[src/rtl/seg_scan_display.sv]
// seg_scan_display: synchronizes/debounces a position code, counts accepted
// changes in BCD and scans both values onto a 4-digit 7-segment display.
module seg_scan_display #(
  parameter int unsigned SCAN_DIV   = 100000,
  parameter int unsigned BLANK_CYC  = 1000,
  parameter int unsigned STABLE_CYC = 4,
  parameter int unsigned ACTIVE_LOW = 1
) (
  input  logic       clk,
  input  logic       rst_n,
  input  logic [3:0] code,
  output logic [3:0] an,
  output logic [6:0] seg,
  output logic       dp,
  output logic [3:0] disp_code,
  output logic [7:0] chg_bcd
);

  localparam int unsigned PRESC_W = (SCAN_DIV > 1) ? $clog2(SCAN_DIV) : 1;
  localparam int unsigned STAB_W  = (STABLE_CYC > 1) ? $clog2(STABLE_CYC) : 1;

  localparam logic [PRESC_W-1:0] PRESC_MAX = PRESC_W'(SCAN_DIV - 1);
  localparam logic [PRESC_W-1:0] BLANK_END = PRESC_W'(BLANK_CYC);
  localparam logic [STAB_W-1:0]  STAB_MAX  = STAB_W'(STABLE_CYC - 1);
  localparam logic               INV       = (ACTIVE_LOW != 0);

  // Internal glyph codes: 0..9 are digits, the rest are symbols.
  localparam logic [3:0] G_DASH  = 4'hA;
  localparam logic [3:0] G_E     = 4'hE;
  localparam logic [3:0] G_BLANK = 4'hF;

  logic [3:0]         s1_q, s1_d, s2_q, s2_d;
  logic [3:0]         cand_q, cand_d;
  logic [STAB_W-1:0]  stab_q, stab_d;
  logic [3:0]         disp_q, disp_d;
  logic [7:0]         chg_q, chg_d;
  logic [PRESC_W-1:0] presc_q, presc_d;
  logic [1:0]         idx_q, idx_d;
  logic [3:0]         an_q, an_d;
  logic [6:0]         seg_q, seg_d;
  logic               dp_q, dp_d;

  logic       disp_ge10;
  logic [3:0] disp_ones;
  logic [3:0] glyph;
  logic [6:0] seg_act;
  logic [3:0] an_act;

  // Synchronizer, debounce qualification and BCD change counter.
  always_comb begin
    s1_d   = code;
    s2_d   = s1_q;
    cand_d = cand_q;
    stab_d = stab_q;
    disp_d = disp_q;
    chg_d  = chg_q;
    if (s2_q != cand_q) begin
      cand_d = s2_q;
      stab_d = '0;
    end else if (stab_q != STAB_MAX) begin
      stab_d = stab_q + STAB_W'(1);
    end else begin
      disp_d = cand_q;
      if (cand_q != disp_q) begin
        if (chg_q[3:0] == 4'd9) begin
          chg_d[3:0] = 4'd0;
          chg_d[7:4] = (chg_q[7:4] == 4'd9) ? 4'd0 : chg_q[7:4] + 4'd1;
        end else begin
          chg_d[3:0] = chg_q[3:0] + 4'd1;
        end
      end
    end
  end

  // Slot prescaler and digit index.
  always_comb begin
    presc_d = presc_q + PRESC_W'(1);
    idx_d   = idx_q;
    if (presc_q == PRESC_MAX) begin
      presc_d = '0;
      idx_d   = idx_q + 2'd1;
    end
  end

  // Select the glyph for the current digit slot.
  always_comb begin
    disp_ge10 = (disp_q >= 4'd10);
    disp_ones = disp_ge10 ? disp_q - 4'd10 : disp_q;
    glyph     = G_BLANK;
    case (idx_q)
      2'd0: glyph = (disp_q == 4'hF) ? G_E : disp_ones;
      2'd1: glyph = (disp_q == 4'hF) ? G_DASH : (disp_ge10 ? 4'd1 : G_BLANK);
      2'd2: glyph = chg_q[3:0];
      default: glyph = chg_q[7:4];
    endcase
  end

  // Glyph to active-high segment pattern {g,f,e,d,c,b,a}.
  always_comb begin
    seg_act = 7'h00;
    case (glyph)
      4'd0:    seg_act = 7'h3F;
      4'd1:    seg_act = 7'h06;
      4'd2:    seg_act = 7'h5B;
      4'd3:    seg_act = 7'h4F;
      4'd4:    seg_act = 7'h66;
      4'd5:    seg_act = 7'h6D;
      4'd6:    seg_act = 7'h7D;
      4'd7:    seg_act = 7'h07;
      4'd8:    seg_act = 7'h7F;
      4'd9:    seg_act = 7'h6F;
      G_E:     seg_act = 7'h79;
      G_DASH:  seg_act = 7'h40;
      default: seg_act = 7'h00;
    endcase
  end

  // Output drive with anti-ghosting blank window and polarity.
  always_comb begin
    an_act = (presc_q < BLANK_END) ? 4'b0000 : (4'b0001 << idx_q);
    an_d   = an_act ^ {4{INV}};
    seg_d  = seg_act ^ {7{INV}};
    dp_d   = (idx_q == 2'd2) ^ INV;
  end

  // State and output registers.
  always_ff @(posedge clk or negedge rst_n) begin
    if (!rst_n) begin
      s1_q    <= '0;
      s2_q    <= '0;
      cand_q  <= '0;
      stab_q  <= '0;
      disp_q  <= '0;
      chg_q   <= '0;
      presc_q <= '0;
      idx_q   <= '0;
      an_q    <= {4{INV}};
      seg_q   <= {7{INV}};
      dp_q    <= INV;
    end else begin
      s1_q    <= s1_d;
      s2_q    <= s2_d;
      cand_q  <= cand_d;
      stab_q  <= stab_d;
      disp_q  <= disp_d;
      chg_q   <= chg_d;
      presc_q <= presc_d;
      idx_q   <= idx_d;
      an_q    <= an_d;
      seg_q   <= seg_d;
      dp_q    <= dp_d;
    end
  end

  assign an        = an_q;
  assign seg       = seg_q;
  assign dp        = dp_q;
  assign disp_code = disp_q;
  assign chg_bcd   = chg_q;

endmodule

[config.mk]
export PLATFORM = ihp-sg13g2
export DESIGN_NAME = seg_scan_display
export DESIGN_NICKNAME = d
export VERILOG_FILES = /design/src/rtl/seg_scan_display.sv
export SDC_FILE = /design/constraint.sdc
export NUM_CORES = 1
export LEC_CHECK = 0
export BUFFER_PORTS_ARGS = -buffer_cell sg13g2_buf_1
export CAP_MARGIN = 15
export CORE_MARGIN = 20
export CORE_UTILIZATION = 40
export DETAILED_ROUTE_END_ITERATION = 6
export GPL_TIMING_DRIVEN = 0
export SLEW_MARGIN = 20
export SYNTH_ARGS = -nofsm -noshare
export SYNTH_HDL_FRONTEND = slang
export SYNTH_SLANG_ARGS = --single-unit
[constraint.sdc]
create_clock -name clk -period 1.9 [get_ports clk]
set_clock_uncertainty 0.05 [all_clocks]
set_input_delay 0.38 -clock clk [delete_from_list [all_inputs] [get_ports clk]]
set_output_delay 0.38 -clock clk [all_outputs]
set_load 0.05 [all_outputs]
* Yosys cells after proc, flatten, opt, wreduce, memory -nomap -nowiden
Memories as Yosys holds them, arrays and structs flattened.
Index checks and enable logic that the tools add are counted.
W data, S select, Z words.
** Word-level totals
- Logic and storage cells :: 52
- Output and inout bits :: 24
- Memories kept :: 1
- Input bits :: 6
- Bits in registers :: 57
- ROM bits :: 112
** Memory list
- (no name shown) :: depth 16, bits a word 7, read ports 1, clocked after memory_dff 0, wr ports 0, line 101 : case (glyph)
** Operators by class
- Muxes and demuxes :: 11
- Equal/unequal tests :: 9
- Add/subtract/negate cells :: 6
- Shift operators :: 1
- Bitwise logic cells :: 5
- Reduce and logical (&&, ||, !) cells :: 5
- $lt $le $gt $ge :: 2
** Operator list (number)
- $mux W4 :: 7
- $add A17 B1 Y17 const B :: 1
- $eq A17 B17 Y1 const B :: 1
- $lt A17 B10 Y1 const B :: 1
- $mux W17 :: 1
- $eq A4 B4 Y1 const B :: 3
- $pmux W4 S3 :: 1
- $add A4 B1 Y4 const B :: 2
- $ne A4 B4 Y1 :: 2
- $not A7 Y7 :: 1
- $add A2 B1 Y2 const B :: 2
- $ge A4 B4 Y1 const B :: 1
- $mux W2 :: 2
- $not A4 Y4 :: 1
- $reduce_and A4 Y1 :: 1
- $shl A1 B2 Y4 const A :: 1
- $sub A4 B4 Y4 const B :: 1
- $not A1 Y1 :: 3
- $reduce_and A3 Y1 :: 1
- $eq A2 B1 Y1 const B :: 1
- $eq A2 B2 Y1 const B :: 1
- $logic_not A2 Y1 :: 1
- $ne A2 B2 Y1 const B :: 1
- $reduce_and A2 Y1 :: 1
- $reduce_bool A2 Y1 :: 1

* Depth between registers and ports, before layout
An unclocked memory read counts as a cell.
- Depth after elaboration :: 6
- Depth in mapped cells :: 8
- Gate-level depth less buffers :: 6

* Worst setup path before layout
Ideal clock, no wire load.
- Path type :: flip-flop to flip-flop
- Start :: reg disp_q[1] (netlist: disp_code[1])
- End :: reg seg_q[3] (netlist: seg[3])
- Data arrival time :: 1.192 ns
- Library setup time :: 0.118 ns
- Clock period less this slack :: 1.359 ns
- Cell stages (with the launch flop) :: 8
- Slack :: 0.541 ns
- Path buffers :: 1
- Data required time :: 1.732 ns
- Path through :: dfrbpq_1 or2_1 nand4_1 nand3_1 buf_1 and2_1 xnor2_1 mux2_1
** Between the ends
- Word-level cells in the longest chain between the ends :: 6
- Elaborated cells between the ends (all ways) :: 10
- Classes of those cells :: add/sub (1); order compare (1); eq/ne (1); mux (5); bitwise (1); memory (1)
** Ends and longest elaborated chain
- start: declaration :: line 35 : logic [3:0] disp_q, disp_d;
- start signal: assignment :: line 145 : disp_q <= disp_d;
- $sub A4 B4 Y4 / $ge A4 B4 Y1 (equally long branches) :: line 88, 87
- $mux W4 (on tied branches) :: line 88, 92
- $mux W4 (on tied branches) :: line 91, 92
- $pmux W4 S3 (*) :: line 90 : case (idx_q)
- $mem_v2 Z16 W7 (*)
- $not A7 Y7 (no source line) (*)
- end signal: assignment :: line 138 : seg_q <= {7{INV}};
- end signal: assignment :: line 150 : seg_q <= seg_d;
- end: declaration :: line 40 : logic [6:0] seg_q, seg_d;
Mark *: on every way between the ends. The rest lies on a longest branch, timed or not.
A chain may end at the register's enable or synchronous reset.

* Final worst setup path
- Start :: reg presc_q[0]
- End :: reg presc_q[16]
** Between the ends
- Word-level cells in the longest chain between the ends :: 2
- Elaborated cells between the ends (all ways) :: 3
- Classes of those cells :: add/sub (1); eq/ne (1); mux (1)
** Ends and longest elaborated chain
- start: declaration :: line 37 : logic [PRESC_W-1:0] presc_q, presc_d;
- start signal: assignment :: line 147 : presc_q <= presc_d;
- $add A17 B1 Y17 / $eq A17 B17 Y1 (equally long branches) :: line 77, 79
- $mux W17 (*) :: line 79 : if (presc_q == PRESC_MAX) begin
- via presc_d[16] :: line 37
Mark *: on every way through the listed nets, which the timed path passes. The rest lies on a longest branch.

==> flow_metrics.py <==
metrics = {
    "global_routing": {
        "grt_max_degree": 17,
        "grt_first_pass_wirelength_um": 10700,
        "grt_overflow_total": 0,
        "grt_pass1_vias": 1852,
        "antenna_found_initial": 0,
        "grt_usage": 0.0444,
    },
    "sta": {
        "hold_slack_ps": 84.1,
        "fin_crit_ps": 1510,
        "hold_violations": 0,
        "drv_fanout": 1,
        "timing.final.crit_share": 0.793,
        "max_freq_ghz": 0.663,
        "tns_ps": 0,
        "rsz0062_at_grt": "false",
        "slew_violations": 0,
        "setup_viol": 0,
        "relSlewSlack": 0.832,
        "worst_slew_pin_slew_ps": 421,
    },
    "pwr": {
        "p_leak_uw": 0.376,
        "ir_worst_vdd_mv": 3.12,
        "powerDensity_nw_per_um2": 481,
    },
    "routing": {
        "wl_per_cell_um": 20.5,
        "via_per_inst": 5.60,
        "postRouteAntennaNets": 0,
        "firstDrtPassIters": 4,
        "drt_iter0_drc": 67,
        "routed_wl_um": 6530,
        "via_count": 1782,
        "drcViolationCount": 0,
    },
    "synth": {
        "syn-cell-area_um2": 4700,
        "ys_seq_area_frac": 0.595,
        "ys_ff_latch": 57,
        "syn_avg_cell_area_um2": 18.9,
        "synth_cell_type_count": 29,
        "yosysWarnings": 1,
        "synth_nets": 255,
        "netlist_instances": 249,
    },
    "layout": {
        "post-route-util": 0.495,
        "diodes": 0,
        "nets": 319,
        "finalInstanceArea_um2": 5450,
        "drive_gt1_frac": 0.0660,
        "syn_to_final_growth_pct": 16.1,
    },
    "die": {
        "io_pins": 30,
        "initial_core_util": 0.426,
        "die_w_um": 148,
        "core-area_um2": 11000,
        "tap_cells": 0,
        "die_h_um": 148,
        "std_cell_rows": 27,
        "die_area_um2": 22000,
    },
    "critical_path": {
        "setup.worst_path.start_class": "register",
        "path_max_fanout": 5,
        "cp.arrival_ps": 1670,
        "cp.required_ps": 2060,
        "worstSetupPathType": "register to register",
        "endpoint_kind": "register",
        "r2r_slack_ps": 390,
    },
    "cts": {
        "clock_latency_ps": 320,
        "cts_tree": "done",
        "cts_buffers": 17,
        "path_clk_slew_ps": 30,
        "cts_setup_buffers": 0,
        "root_buffer": "buf_4",
        "numClockSinks": 57,
        "ctsResizeCount": 0,
        "cts_max_level": 4,
        "cts_buffer_depth": 2,
        "hold_buffers": 0,
    },
    "place": {
        "dpl-instance-area_um2": 5020,
        "hpwl_um": 4900,
        "gp_congestion": 0.490,
        "place.port_buffers": 29,
    },
    "hold_path": {
        "hold_class": "primary input to register",
    },
    "run_status": {
        "status": "complete, but fails checks",
        "violations": "fanout limit",
    },
    "run": {
        "maxCapViolations": 0,
    },
}
## per-layer routing
layer / share of wire / wire length, µm / global-route usage / vias to the layer above
Metal1: - / - / - / 1002
Metal5: 0 / 0 / 0 / -
Metal2: 0.53 / 3440 / 0.104 / 771
Metal3: 0.47 / 3040 / 0.0770 / 9
Metal4: 0.0070 / 46 / 0 / 0
## placed cells by master, fill, tap and decap left out, drive strengths merged
cell,netlist,routed
nand3,14,14
nor4,4,4
xor2,11,11
nand2,19,19
or2,2,2
a22oi,3,3
a21oi,4,4
a21o,2,2
and4,1,1
and2,4,4
or3,1,1
nand3b,2,2
nor2,16,16
nand2b,8,8
buf,11,73
dfrbpq,57,57
nor3,9,9
xnor2,20,20
or4,2,2
a221oi,2,2
mux2,7,7
and3,1,1
o21ai,12,12
nor2b,7,7
nand4,6,6
inv,24,31
## synthesized netlist by cell type (all sizes together)
| cell type | n | share of area |
|---|---|---|
| o21ai | 12 | 0.023 |
| xnor2 | 20 | 0.062 |
| and3 | 1 | 0.0027 |
| nor2 | 16 | 0.026 |
| or2 | 2 | 0.0039 |
| a221oi | 2 | 0.0062 |
| and4 | 1 | 0.0031 |
| nor4 | 4 | 0.014 |
| inv | 24 | 0.028 |
| nand3b | 2 | 0.0054 |
| mux2 | 7 | 0.027 |
| a22oi | 3 | 0.0069 |
| buf | 11 | 0.017 |
| nand4 | 6 | 0.014 |
| and2 | 4 | 0.0077 |
| a21o | 2 | 0.0054 |
| dfrbpq | 57 | 0.59 |
| nand3 | 14 | 0.027 |
| nor2b | 7 | 0.014 |
| xor2 | 11 | 0.034 |
| nor3 | 9 | 0.017 |
| nand2 | 19 | 0.029 |
| or3 | 1 | 0.0027 |
| nand2b | 8 | 0.015 |
| or4 | 2 | 0.0062 |
| a21oi | 4 | 0.0077 |
## worst paths after layout
kind                            startpoint          end  depth (start not counted)
worst max register to register  presc_q[0]  presc_q[16]                          6
worst min register to register     s1_q[0]      s2_q[0]                          0
max in group asynchronous            rst_n        an[1]                          5
worst min-delay path               code[2]      s1_q[2]                          1
worst max-delay path            presc_q[0]  presc_q[16]                          6
min in group asynchronous            rst_n        an[3]                          3
## power breakdown
| part | switching (µW) | internal (µW) |
|---|---|---|
| sequential | 5.11 | 1600 |
| combinational | 21.1 | 11.2 |
| clock | 341 | 643 |
| total | 367 | 2260 |
## per-stage QoR
stage,setup WS (ps),cells,power [µW]
finish,393,318,2620
CTS,379,318,2650
global route,254,318,2710
floorplan,541,249,1630
detailed placement,381,294,1650
global placement,-121,278,1650
## final cells by class
type                            count  area [µm²]
Sequential cell                    57        2790
Clock inverter                      7        38.1
Multi-Input combinational cell    157        1690
Fill cell                         638        5570
Buffer                             11        81.6
Timing Repair Buffer               45         327
Inverter                           24         131
Clock buffer                       17         392
## sequential cells by signal, summed over array words and instances, names as in the netlist
| signal | count |
|---|---|
| an | 4 |
| presc_q | 17 |
| stab_q | 2 |
| idx_q | 2 |
| s2_q | 4 |
| seg | 7 |
| dp | 1 |
| chg_bcd | 8 |
| disp_code | 4 |
| s1_q | 4 |
| cand_q | 4 |
## critical path, stage by stage, from the launching register on
cell and delay, ps:
dfrbpq_1 230, nand4_1 310, nor4_2 280, and4_1 250, nand3_1 110, xor2_1 120, nor2_2 50
## logic make-up after synthesis
group                  share of synthesized area
AO/OA/AOI/OAI                             0.0494
XOR/XNOR                                  0.0958
buffers and inverters                     0.0452
flip-flops                                 0.595
multiplexers                              0.0270
AND/OR/NAND/NOR                            0.188
(Power assumes the default switching activity.)
